$ cat src/rtl/module_disp_scan.sv
// rtl/module_disp_scan.sv - multi-digit 7-segment scan controller with frame-aligned word load
module module_disp_scan #(
  parameter int N_DIGITS    = 4,
  parameter int REFRESH_DIV = 50000
) (
  input  logic                    clk,
  input  logic                    rst_n,
  input  logic                    ld,
  input  logic [4*N_DIGITS-1:0]   num,
  input  logic                    blank_lz,
  output logic                    ld_ack,
  output logic [3:0]              w,
  output logic [N_DIGITS-1:0]     an,
  output logic                    frame
);

  localparam int IW = (N_DIGITS > 1) ? $clog2(N_DIGITS) : 1;
  localparam int CW = (REFRESH_DIV > 1) ? $clog2(REFRESH_DIV) : 1;
  localparam logic [IW-1:0] IDX_LAST = IW'(N_DIGITS - 1);
  localparam logic [CW-1:0] CNT_LAST = CW'(REFRESH_DIV - 1);

  logic [CW-1:0]           r_cnt;
  logic [IW-1:0]           r_idx;
  logic [4*N_DIGITS-1:0]   r_shown;
  logic [4*N_DIGITS-1:0]   r_pend;
  logic                    r_pend_v;
  logic                    r_ld_ack;
  logic [3:0]              r_w;
  logic [N_DIGITS-1:0]     r_an;

  logic                    w_cnt_wrap;
  logic                    w_boundary;
  logic [3:0]              w_digit;
  logic [N_DIGITS-1:0]     w_an_sel;
  logic                    w_blank_sel;
  logic                    w_zero_run;

  assign w_cnt_wrap = (r_cnt == CNT_LAST);
  assign w_boundary = w_cnt_wrap && (r_idx == IDX_LAST);

  // Prescaler and digit index: each digit dwells REFRESH_DIV cycles, index wraps per frame
  always_ff @(posedge clk) begin
    if (!rst_n) begin
      r_cnt <= '0;
      r_idx <= '0;
    end else if (w_cnt_wrap) begin
      r_cnt <= '0;
      r_idx <= (r_idx == IDX_LAST) ? '0 : r_idx + 1'b1;
    end else begin
      r_cnt <= r_cnt + 1'b1;
    end
  end

  // Loads park in pend until the frame boundary; a load on the boundary itself bypasses pend
  always_ff @(posedge clk) begin
    if (!rst_n) begin
      r_shown  <= '0;
      r_pend   <= '0;
      r_pend_v <= 1'b0;
      r_ld_ack <= 1'b0;
    end else begin
      r_ld_ack <= 1'b0;
      if (w_boundary) begin
        r_pend_v <= 1'b0;
        r_ld_ack <= ld || r_pend_v;
        if (ld) begin
          r_shown <= num;
        end else if (r_pend_v) begin
          r_shown <= r_pend;
        end
      end else if (ld) begin
        r_pend   <= num;
        r_pend_v <= 1'b1;
      end
    end
  end

  // Select the current digit, its anode, and whether it is a blanked leading zero
  always_comb begin
    w_digit     = 4'd0;
    w_an_sel    = '1;
    w_blank_sel = 1'b0;
    w_zero_run  = 1'b1;
    for (int k = N_DIGITS - 1; k >= 0; k--) begin
      w_zero_run = w_zero_run && (r_shown[4*k +: 4] == 4'd0);
      if (r_idx == IW'(k)) begin
        w_digit     = r_shown[4*k +: 4];
        w_an_sel[k] = 1'b0;
        w_blank_sel = blank_lz && w_zero_run && (k != 0);
      end
    end
  end

  // Register code and anode together so they always change on the same edge
  always_ff @(posedge clk) begin
    if (!rst_n) begin
      r_w  <= 4'd0;
      r_an <= '1;
    end else if (w_blank_sel) begin
      r_w  <= 4'd0;
      r_an <= '1;
    end else begin
      r_w  <= w_digit;
      r_an <= w_an_sel;
    end
  end

  assign ld_ack = r_ld_ack;
  assign w      = r_w;
  assign an     = r_an;
  assign frame  = w_boundary;

endmodule
$ cat config.mk
export PLATFORM = ihp-sg13g2
export DESIGN_NAME = module_disp_scan
export DESIGN_NICKNAME = d
export VERILOG_FILES = /design/src/rtl/module_disp_scan.sv
export SDC_FILE = /design/constraint.sdc
export NUM_CORES = 1
export LEC_CHECK = 0
export BUFFER_PORTS_ARGS = -buffer_cell sg13g2_buf_2
export CAP_MARGIN = 20
export CORE_ASPECT_RATIO = 0.9
export CORE_UTILIZATION = 37
export CTS_CLUSTER_SIZE = 7
export DETAILED_ROUTE_END_ITERATION = 8
export HOLD_SLACK_MARGIN = 0.05
export PLACE_DENSITY = 0.57
export SETUP_SLACK_MARGIN = 0.1
export SYNTH_ARGS = -nofsm -noshare
export SYNTH_HDL_FRONTEND = slang
export SYNTH_SLANG_ARGS = --single-unit
$ cat constraint.sdc
create_clock -name clk -period 1.1 [get_ports clk]
set_input_delay 0.11 -clock clk [delete_from_list [all_inputs] [get_ports clk]]
set_output_delay 0.11 -clock clk [all_outputs]
set_load 0.05 [all_outputs]
==> results of run 1 <==
==> through the flow <==
stage | setup slack [ns] | TNS (ns) | utilization | cell area [um2] | cells
after CTS | -0.124 | -0.692 | 0.514 | 7610 | 497
final | -0.133 | -3.43 | 0.525 | 7780 | 504
after global placement | 0.0275 | 0 | 0.452 | 6690 | 436
after floorplan | 0.0383 | 0 | - | 6210 | 375
after detailed placement | 0.0132 | 0 | 0.452 | 6690 | 436
after global routing | -0.228 | -7.26 | 0.525 | 7780 | 504
==> how the worst max path moves through the flow <==
stage	to	slack [ns]
after floorplan	r_pend[10]	0.04
after global placement	r_shown[3]	0.03
final	r_idx[0]	-0.13
after detailed placement	r_shown[5]	0.01
after global routing	r_idx[0]	-0.23
after CTS	frame	-0.12
==> per-layer routing <==
| metal | vias up | share of wire |
|---|---|---|
| Metal5 | - | 0 |
| Metal4 | 0 | 0.0073 |
| Metal3 | 19 | 0.48 |
| Metal2 | 1059 | 0.52 |
| Metal1 | 1413 | - |
==> layout make-up <==
type                            instances  area (um2)  share of cell area
Clock buffer                           28         472              0.0606
Clock inverter                          4        21.8             0.00280
Inverter                               11        59.9             0.00770
Multi-Input combinational cell        225        2630               0.338
Sequential cell                        60        2950               0.380
Tie cell                               60         435              0.0560
Timing Repair Buffer                  116        1210               0.156
==> flip-flops by register name, summed over array words and instances, names as in the netlist <==
signal,count
ld_ack,1
w,4
r_pend,16
an,4
r_idx,2
r_shown,16
r_cnt,16
r_pend_v,1
==> cell families (layout without fill, tap and decap cells) <==
logic type | count (synthesis) | after routing | share of synthesized area
flops | 60 | 60 | 0.513
compound gates | 24 | 24 | 0.0396
buf+inv | 30 | 159 | 0.0459
mux | 37 | 37 | 0.133
xor+xnor | 14 | 14 | 0.0355
simple gates | 150 | 150 | 0.231
other cells | 1 | 60 | 0.00127
==> power by group through the flow <==
stage | registers [uW] | clock network [uW] | logic [uW]
detailed placement | 3030 | 0 | 231
floorplan | 3030 | 0 | 143
global placement | 3030 | 0 | 229
global route | 3010 | 2040 | 311
finish | 3000 | 1890 | 276
CTS | 3000 | 1940 | 266
==> tightest hold or removal path, cell delays in order <==
cell and delay [ns]:
sg13g2_buf_2 0.06, sg13g2_and2_1 0.07, sg13g2_mux2_2 0.12
==> cell usage in the layout (no fill, tap or decap), types with 5 or more instances in the layout <==
cell and n:
sg13g2_xnor2_1 9, sg13g2_nor3_1 6, sg13g2_buf_4 5, sg13g2_nor2_1 7, sg13g2_buf_2 38, sg13g2_and2_1 51
sg13g2_dlygate4sd3_1 13, sg13g2_nand3_1 10, sg13g2_a21oi_1 17, sg13g2_buf_8 23, sg13g2_mux2_1 27, sg13g2_dfrbpq_1 53
sg13g2_dfrbpq_2 7, sg13g2_tiehi 60, sg13g2_nor2_2 13, sg13g2_buf_1 64, sg13g2_inv_1 15, sg13g2_mux2_2 6
sg13g2_xor2_1 5, sg13g2_nand2_1 37
==> timing repair <==
item	4_1_cts	5_1_grt
resized for setup	28	11
endpoints found under the setup margin	49	56
setup buffers	18	5
pin swaps	14	3
hold endpoints to repair	14	2
hold buffers	11	2
==> metrics.txt, run 1 <==
clock root cell sg13g2_buf_4; initial antenna violation count 0; sequential cell area fraction in the yosys report 0.513; power share of the combinational group 0.053; flop-to-flop setup slack -0.13 ns; Die Height ~150 um; maximum clock rate 811 MHz; maximum count of clock buffers along a single path 2; cell repeated most along the worst path sg13g2_buf_1; global-route layer with the greatest usage Metal2; Area Overhead vs Synth 35.8%; number of max-fanout violations in the final report 1; final antenna diode count 0; leading cell type by number of instances after synthesis sg13g2_dfrbpq_1; number of max-capacitance violations reported 0; Metal3 Resource Use GR 0.0995; clock transition at the registers of the reported paths 0.03 ns; highest cell delay on the worst timing path 0.18 ns; Layout Skew 0.00464 ns; Synth Flop Type sg13g2_dfrbpq_1; Net Sw Frac 0.160; number of nets with antenna violations after routing 0; worst hold-check slack ~0.068 ns; die width between 150 and 200 um; worst slew margin relative to its limit 0.920; cell area after technology mapping about 0.0057 mm2; worst min-delay path class input port to flop; worst hold start num[5]; crit path launch r_cnt[4]; power density over the cells about 660 mW/mm2; number of detailed-route iterations in the first pass 4; end of the worst register-to-register path r_idx[0]; fraction of final layout cells with drive strength greater than 1 0.210; total number of vias around 2500; Num CTS Buffers 17; Top delay family on crit path buffers and inverters; kind of capture point of the worst setup path flop; Placeable Area ~0.015 mm2; overall track demand over capacity in global routing 0.0580; Metal4 WL post-DR about 74 um; placed wire-length estimate after detailed placement between 7000 and 8000 um; part of the total power dissipated in the clock network 0.366; R2R depth 11; detailed-route wire length per cell around 20 um; Metal2 Use GR 0.136; share of the cycle needed by the critical path after routing 1.12; remaining routing DRC violations 0; maximum fanout encountered on the critical timing path 2; vias in the first global route 2751; final setup margin -0.133 ns; Max VDD drop 9180 uV; total number of clock tree sinks 60; DR iter-0 viols between 80 and 90; number of cells traversed by the worst hold path 3; starting utilization of the core area 0.387; Worst Path Buf+Inv 7; routed wl Metal3 approximately 4900 um; internal power about 4300 uW; number of top-level design ports 30; Max stage delay cell, worst path sg13g2_dfrbpq_2; area share of the largest cell type after synthesis 0.513; logic depth of the worst path, buffers included 11; most area-hungry cell type in the Yosys netlist sg13g2_dfrbpq_1; clock latency reported for the late side of the worst-skew pair ~0.33 ns; number of vias per cell approximately 4.9; top cells by instance count after synthesis 60 x sg13g2_dfrbpq_1, 52 x sg13g2_and2_1, 38 x sg13g2_nand2_1, 27 x sg13g2_mux2_1, 20 x sg13g2_nor2_1; well tap count 0; total leakage power about 0.48 uW; Startpoint Class flop; CP arrival ~1.4 ns; max-slew violation total from the final report 0; Required @ worst endpoint ~1.3 ns; transition time at the pin with the least slew margin between 0.2 and 0.25 ns; most area-consuming cells after synthesis sg13g2_dfrbpq_1 51%, sg13g2_mux2_1 8.6%, sg13g2_and2_1 8.2%; overall power ~5200 uW; maximum number of pins on one net before global-route repair 17; RSZ-0062 raised after global routing yes; RD Place Congestion approximately 0.48; net switching component of the power roughly 830 uW; worst reg2reg startpoint r_cnt[4]; final WL ~10000 um; Cell Chain, Critical Path or2_1, nor4_2, buf_1, buf_1, buf_1, buf_1, buf_2, buf_1, buf_1, nand3b_1, a21oi_1; total of warnings raised by yosys 1; full die area 0.0254 mm2; number of hold violations in the final report 0; failing checks fanout limit, setup timing; Metal4 Usage GRT 0; Finish-stage setup viols 48; average size of a mapped cell 18.1 um2; FILL cells 867; Hold Path Sink r_pend[5]; result of the run finished, violations left; H-tree depth 4; Mapped Cells between 300 and 400; GR Overflow Total 0; distinct cell type count after synthesis 31; Total Nets Final 511; first-pass GRT wire length about 17000 um; wire length on Metal2 approximately 5300 um; power share of the sequential group 0.581; Worst Path Class, Setup flop to flop; TritonCTS clock tree done; count of standard-cell rows 30; register bit total from synthesis 60; port bufs 29; Period minus WS final roughly 1.2 ns
No activity file was read; power rests on OpenSTA's default activity.
==> run 2: changes to the inputs <==
--- a/config.mk
+++ b/config.mk
@@ -10,3 +10,4 @@
 export CORE_ASPECT_RATIO = 0.9
-export CORE_UTILIZATION = 37
+export CORE_UTILIZATION = 25
+export CTS_CLUSTER_DIAMETER = 80
 export CTS_CLUSTER_SIZE = 7
@@ -14,3 +15,3 @@
 export HOLD_SLACK_MARGIN = 0.05
-export PLACE_DENSITY = 0.57
+export PLACE_DENSITY = 0.42
 export SETUP_SLACK_MARGIN = 0.1
--- a/constraint.sdc
+++ b/constraint.sdc
@@ -3,2 +3,2 @@
 set_output_delay 0.11 -clock clk [all_outputs]
-set_load 0.05 [all_outputs]
+set_load 0.01 [all_outputs]
==> metrics.txt, run 2 (synthesis gave the netlist of run 1 again) <==
result of the run finished, violations left; failing checks fanout limit, setup timing; flop-to-flop setup slack -0.09 ns; TritonCTS clock tree done; port bufs 29; well tap count 0; maximum count of clock buffers along a single path 2; maximum clock rate 840 MHz; share of the core filled with cells in the final layout 0.358; maximum fanout encountered on the critical timing path 3; CP arrival roughly 1.4 ns; Period minus WS final 1.19 ns; area of combinational cells with multiple inputs approximately 0.0026 mm2; post-route insts no fill a little under 500; remaining routing DRC violations 0; RSZ-0062 raised after global routing yes; Worst Path Class, Setup flop to flop; clock latency reported for the late side of the worst-skew pair between 0.2 and 0.3 ns; kind of capture point of the worst setup path flop; Area Overhead vs Synth 38.8%; RD Place Congestion about 0.48; initial antenna violation count 0; fraction of final layout cells with drive strength greater than 1 0.209; standard cell area after detailed placement 0.00676 mm2; FILL cells ~1500; largest registers r_cnt x16, r_pend x16, r_shown x16; number of hold violations in the final report 0; starting utilization of the core area 0.258; final antenna diode count 0; final WL between 10000 and 15000 um; detailed-route wire length per cell about 21 um; GR Overflow Total 0; Required @ worst endpoint about 1.3 ns; clock transition at the registers of the reported paths roughly 0.03 ns; Max VDD drop 11900 uV; Layout Skew just over 0.006 ns; worst reg2reg startpoint r_cnt[4]; Die Height about 180 um; cell count after placement 439; end of the worst register-to-register path r_idx[0]; area of all placed cells without fillers around 0.0080 mm2; area of all sequential standard cells around 0.0030 mm2; R2R depth 10; number of nets with antenna violations after routing 0; number of cells traversed by the worst hold path 3; number of max-capacitance violations reported 0; number of vias per cell roughly 5; worst setup timing slack at the placement stage -0.0398 ns; H-tree depth 4; total leakage power 0.932 uW; count of standard-cell rows 37; number of detailed-route iterations in the first pass 4; Total Nets Final roughly 500; Placeable Area roughly 0.022 mm2; max-slew violation total from the final report 0; maximum number of pins on one net before global-route repair 17; DR iter-0 viols between 80 and 90; share of the cycle needed by the critical path after routing 1.08; worst hold start num[9]; number of top-level design ports 30; Finish-stage setup viols 48; commonest non-fill, non-tap cell in the layout sg13g2_buf_1; worst hold-check slack about 0.08 ns; transition time at the pin with the least slew margin ~0.22 ns; most frequent cells in the layout 66 x sg13g2_buf_1, 60 x sg13g2_tiehi, 53 x sg13g2_dfrbpq_1; vias in the first global route between 2000 and 3000; number of max-fanout violations in the final report 1; Hold Path Sink r_pend[9]; total number of vias about 2500; final setup margin -0.0907 ns; clock root cell sg13g2_buf_8; die width around 190 um; Num CTS Buffers 17; total number of clock tree sinks 60; overall track demand over capacity in global routing 0.0437; full die area 0.0347 mm2; crit path launch r_cnt[4]; first-pass GRT wire length roughly 17000 um; worst min-delay path class input port to flop; Startpoint Class flop; power density over the cells ~800 mW/mm2; placed wire-length estimate after detailed placement between 7000 and 8000 um; worst slew margin relative to its limit 0.914
-- run 2: cell count changes in the layout (fill, tap and decap cells not counted), moves of 3 or more --
cell                  change
sg13g2_buf_16            +17
sg13g2_buf_8             -16
sg13g2_nor2_1             +3
sg13g2_nor2_2             -3
sg13g2_dlygate4sd3_1     -12
-- run 2: worst max-delay path by stage --
stage                      end  slack [ns]  depth (start not counted)
CTS                      frame       -0.11                          5
global route          r_idx[0]       -0.16                         10
detailed placement   r_pend[5]       -0.04                          5
floorplan           r_pend[10]        0.04                          5
finish                r_idx[0]       -0.09                         10
global placement     r_pend[5]       -0.03                          5
-- run 2: where the power goes --
| part | internal (uW) | switching, uW | total, uW |
|---|---|---|---|
| sequential | 2990 | 12.5 | 3010 |
| clock | 2290 | 859 | 3150 |
| combinational | 112 | 131 | 243 |
-- run 2: critical path: stages, from the launching register on --
cell,delay (ns)
sg13g2_dfrbpq_2,0.18
sg13g2_or2_1,0.12
sg13g2_nor4_2,0.17
sg13g2_buf_1,0.11
sg13g2_buf_1,0.07
sg13g2_buf_1,0.06
sg13g2_buf_1,0.06
sg13g2_buf_1,0.07
sg13g2_buf_2,0.07
sg13g2_nand3b_1,0.08
sg13g2_a21oi_1,0.07
-- run 2: timing repair --
item                       in CTS  in global routing
hold endpoints to repair        1                  0
hold buffers                    1                  0
pin swaps                      12                 10
setup endpoints to repair      51                 52
setup buffers                  16                  6
resized for setup              21                  9
-- run 2: per-stage QoR --
step | total power (uW) | setup TNS (ns)
6_report | 6410 | -2.67
5_1_grt | 6600 | -5.87
4_1_cts | 6480 | -3.12
3_5_place_dp | 3260 | -0.328
3_3_place_gp | 3260 | -0.212
2_1_floorplan | 3180 | 0
-- run 2: layout make-up --
cell class	instances	share of cell area
clock buffers	28	0.104
repair buffers	106	0.131
inverters	11	0.00753
tie cells	60	0.0548
multi-input cells	225	0.328
flip-flops and latches	60	0.371
clock inverters	4	0.00274
-- run 2: routing by layer --
| layer | vias up | part of all wire | global-route usage | wire length, um |
|---|---|---|---|---|
| Metal1 | 1395 | - | - | - |
| Metal2 | 1045 | 0.48 | 0.0955 | 5040 |
| Metal3 | 10 | 0.51 | 0.0805 | 5380 |
| Metal4 | 0 | 0.0053 | 0 | 55 |
| Metal5 | - | 0 | 0 | 0 |
==> run 3: changes to the inputs <==
- ABC_AREA: unset -> 1
==> metrics.txt, run 3 <==
share of the cycle needed by the critical path after routing 1.27; failing checks fanout limit, setup timing; Worst Path Buf+Inv 4; distinct cell type count after synthesis 21; Top delay family on crit path simple AND/OR/NAND/NOR gates; overall track demand over capacity in global routing 0.0461; max-slew violation total from the final report 0; cell area after technology mapping between 0.005 and 0.006 mm2; DR iter-0 viols 80; Worst Path Class, Setup flop to output port; worst min-delay path class input port to flop; maximum number of pins on one net before global-route repair 17; Finish-stage setup viols 51; average size of a mapped cell 15.9 um2; area share of the largest cell type after synthesis 0.575; worst slew margin relative to its limit 0.910; Layout Skew 0.0122 ns; most frequent cells in the layout 84 x sg13g2_buf_1, 60 x sg13g2_tiehi, 57 x sg13g2_dfrbpq_1; final antenna diode count 0; final WL between 10000 and 15000 um; Metal4 WL post-DR between 90 and 100 um; Period minus WS final around 1.4 ns; Max VDD drop between 10000 and 15000 uV; most area-consuming cells after synthesis sg13g2_dfrbpq_1 58%, sg13g2_a21oi_1 9.8%, sg13g2_nor2_1 7.2%; leading cell type by number of instances after synthesis sg13g2_dfrbpq_1; clock latency reported for the late side of the worst-skew pair around 0.30 ns; Synth Flop Type sg13g2_dfrbpq_1; kind of capture point of the worst setup path output port; Cell Chain, Critical Path buf_2, nand2_2, buf_1, nor3_2, nand4_1, nor3_2, buf_2, buf_8; top cells by instance count after synthesis 60 x sg13g2_dfrbpq_1, 55 x sg13g2_a21oi_1, 51 x sg13g2_nor2_1, 39 x sg13g2_inv_1, 33 x sg13g2_o21ai_1; detailed-route wire length per cell about 19 um; TritonCTS clock tree done; Mapped Cells 321; number of hold violations in the final report 0; CP arrival ~1.3 ns; routed wl Metal3 4760 um; fraction of final layout cells with drive strength greater than 1 0.238; crit path launch r_cnt[15]; most area-hungry cell type in the Yosys netlist sg13g2_dfrbpq_1; total leakage power around 0.8 uW; remaining routing DRC violations 0; commonest non-fill, non-tap cell in the layout sg13g2_buf_1; number of max-fanout violations in the final report 1; Placeable Area 0.0199 mm2; transition time at the pin with the least slew margin ~0.23 ns; Num CTS Buffers 17; cell count after placement between 400 and 500; Area Overhead vs Synth 62.3%; H-tree depth 4; GR Overflow Total 0; number of detailed-route iterations in the first pass 4; total number of clock tree sinks 60; number of max-capacitance violations reported 0; result of the run finished, violations left; share of the core filled with cells in the final layout 0.417; register bit total from synthesis 60; FILL cells ~1300; vias in the first global route 2831; count of standard-cell rows 35; Required @ worst endpoint roughly 1 ns; final setup margin -0.297 ns; wire length on Metal2 5470 um; starting utilization of the core area 0.257; well tap count 0; port bufs 29; RD Place Congestion around 0.45; die width about 190 um; post-route insts no fill between 500 and 600; first-pass GRT wire length about 17000 um; Max stage delay cell, worst path sg13g2_nand4_1; power density over the cells 775 mW/mm2; placed wire-length estimate after detailed placement between 7000 and 8000 um; full die area about 0.032 mm2; clock root cell sg13g2_buf_8; clock transition at the registers of the reported paths ~0.03 ns; Total Nets Final roughly 560; number of nets with antenna violations after routing 0; highest cell delay on the worst timing path approximately 0.19 ns; worst hold start ld; number of vias per cell about 4.8; maximum clock rate just over 700 MHz; Die Height roughly 170 um; number of top-level design ports 30; total number of vias 2658; worst reg2reg startpoint r_cnt[1]; maximum count of clock buffers along a single path 2; worst setup timing slack at the placement stage -0.475 ns; largest registers r_cnt x16, r_pend x16, r_shown x16; maximum fanout encountered on the critical timing path 2; total of warnings raised by yosys 1; sequential cell area fraction in the yosys report 0.575; initial antenna violation count 0; RSZ-0062 raised after global routing yes; Startpoint Class flop
## run 3: cells by family after synthesis
kind of cell / after synthesis / share of synthesized area
buffers and inverters: 54 / 0.0696
DFF: 60 / 0.575
AOI/OAI and AO/OA: 95 / 0.172
and+or+nand+nor: 111 / 0.182
other: 1 / 0.00142
## run 3: worst paths after layout
path / endpoint / slack, ns / cells after the start
hold / removal: r_shown[1] / 0.12 / 3
setup reg to reg: r_pend[0] / -0.26 / 12
hold reg to reg: r_pend[1] / 0.29 / 2
setup / recovery: frame / -0.30 / 8
## run 3: worst reg2reg max path, stage by stage (launching register included)
cell,delay [ns]
sg13g2_dfrbpq_2,0.19
sg13g2_nand2_2,0.06
sg13g2_nor3_2,0.10
sg13g2_buf_2,0.10
sg13g2_inv_2,0.03
sg13g2_nor2_2,0.06
sg13g2_buf_1,0.08
sg13g2_nand4_1,0.16
sg13g2_nand2_2,0.13
sg13g2_buf_8,0.12
sg13g2_buf_16,0.08
sg13g2_o21ai_1,0.05
sg13g2_a21oi_1,0.07
## run 3: layout make-up
class                           count  area, um2  area share
Clock buffer                       28        829      0.0999
Clock inverter                      4       21.8     0.00262
Inverter                           39        229      0.0276
Multi-Input combinational cell    206       1960       0.237
Sequential cell                    60       2940       0.355
Tie cell                           60        435      0.0525
Timing Repair Buffer              154       1870       0.226
## run 3: what timing repair did
action                                  4_1_cts  5_1_grt
setup buffers                                14       12
endpoints found under the setup margin       51       59
resized for setup                            41       42
pin swaps                                    10       10
hold endpoints to repair                     26        0
hold buffers                                 16        0
## run 3: stage by stage
step | area (um2) | hold WS [ns] | power (uW) | setup TNS [ns]
4_1_cts | 7840 | 0.112 | 6480 | -7.94
6_report | 8300 | 0.118 | 6430 | -8.72
3_3_place_gp | 6400 | 0.279 | 3230 | -5.74
2_1_floorplan | 5570 | 0.247 | 3140 | -1.64
3_5_place_dp | 6410 | 0.283 | 3230 | -8.22
5_1_grt | 8300 | 0.125 | 6630 | -15.90
## run 3: layer usage
metal | track usage | vias up | part of all wire
Metal3 | 0.0801 | 16 | 0.46
Metal4 | 0 | 0 | 0.0096
Metal1 | - | 1511 | -
Metal2 | 0.107 | 1131 | 0.53
Metal5 | 0 | - | 0
## run 3: power breakdown
group          switching (uW)  internal [uW]  total (uW)
registers                8.37           2990        3000
logic                     138            131         269
clock network             861           2290        3160
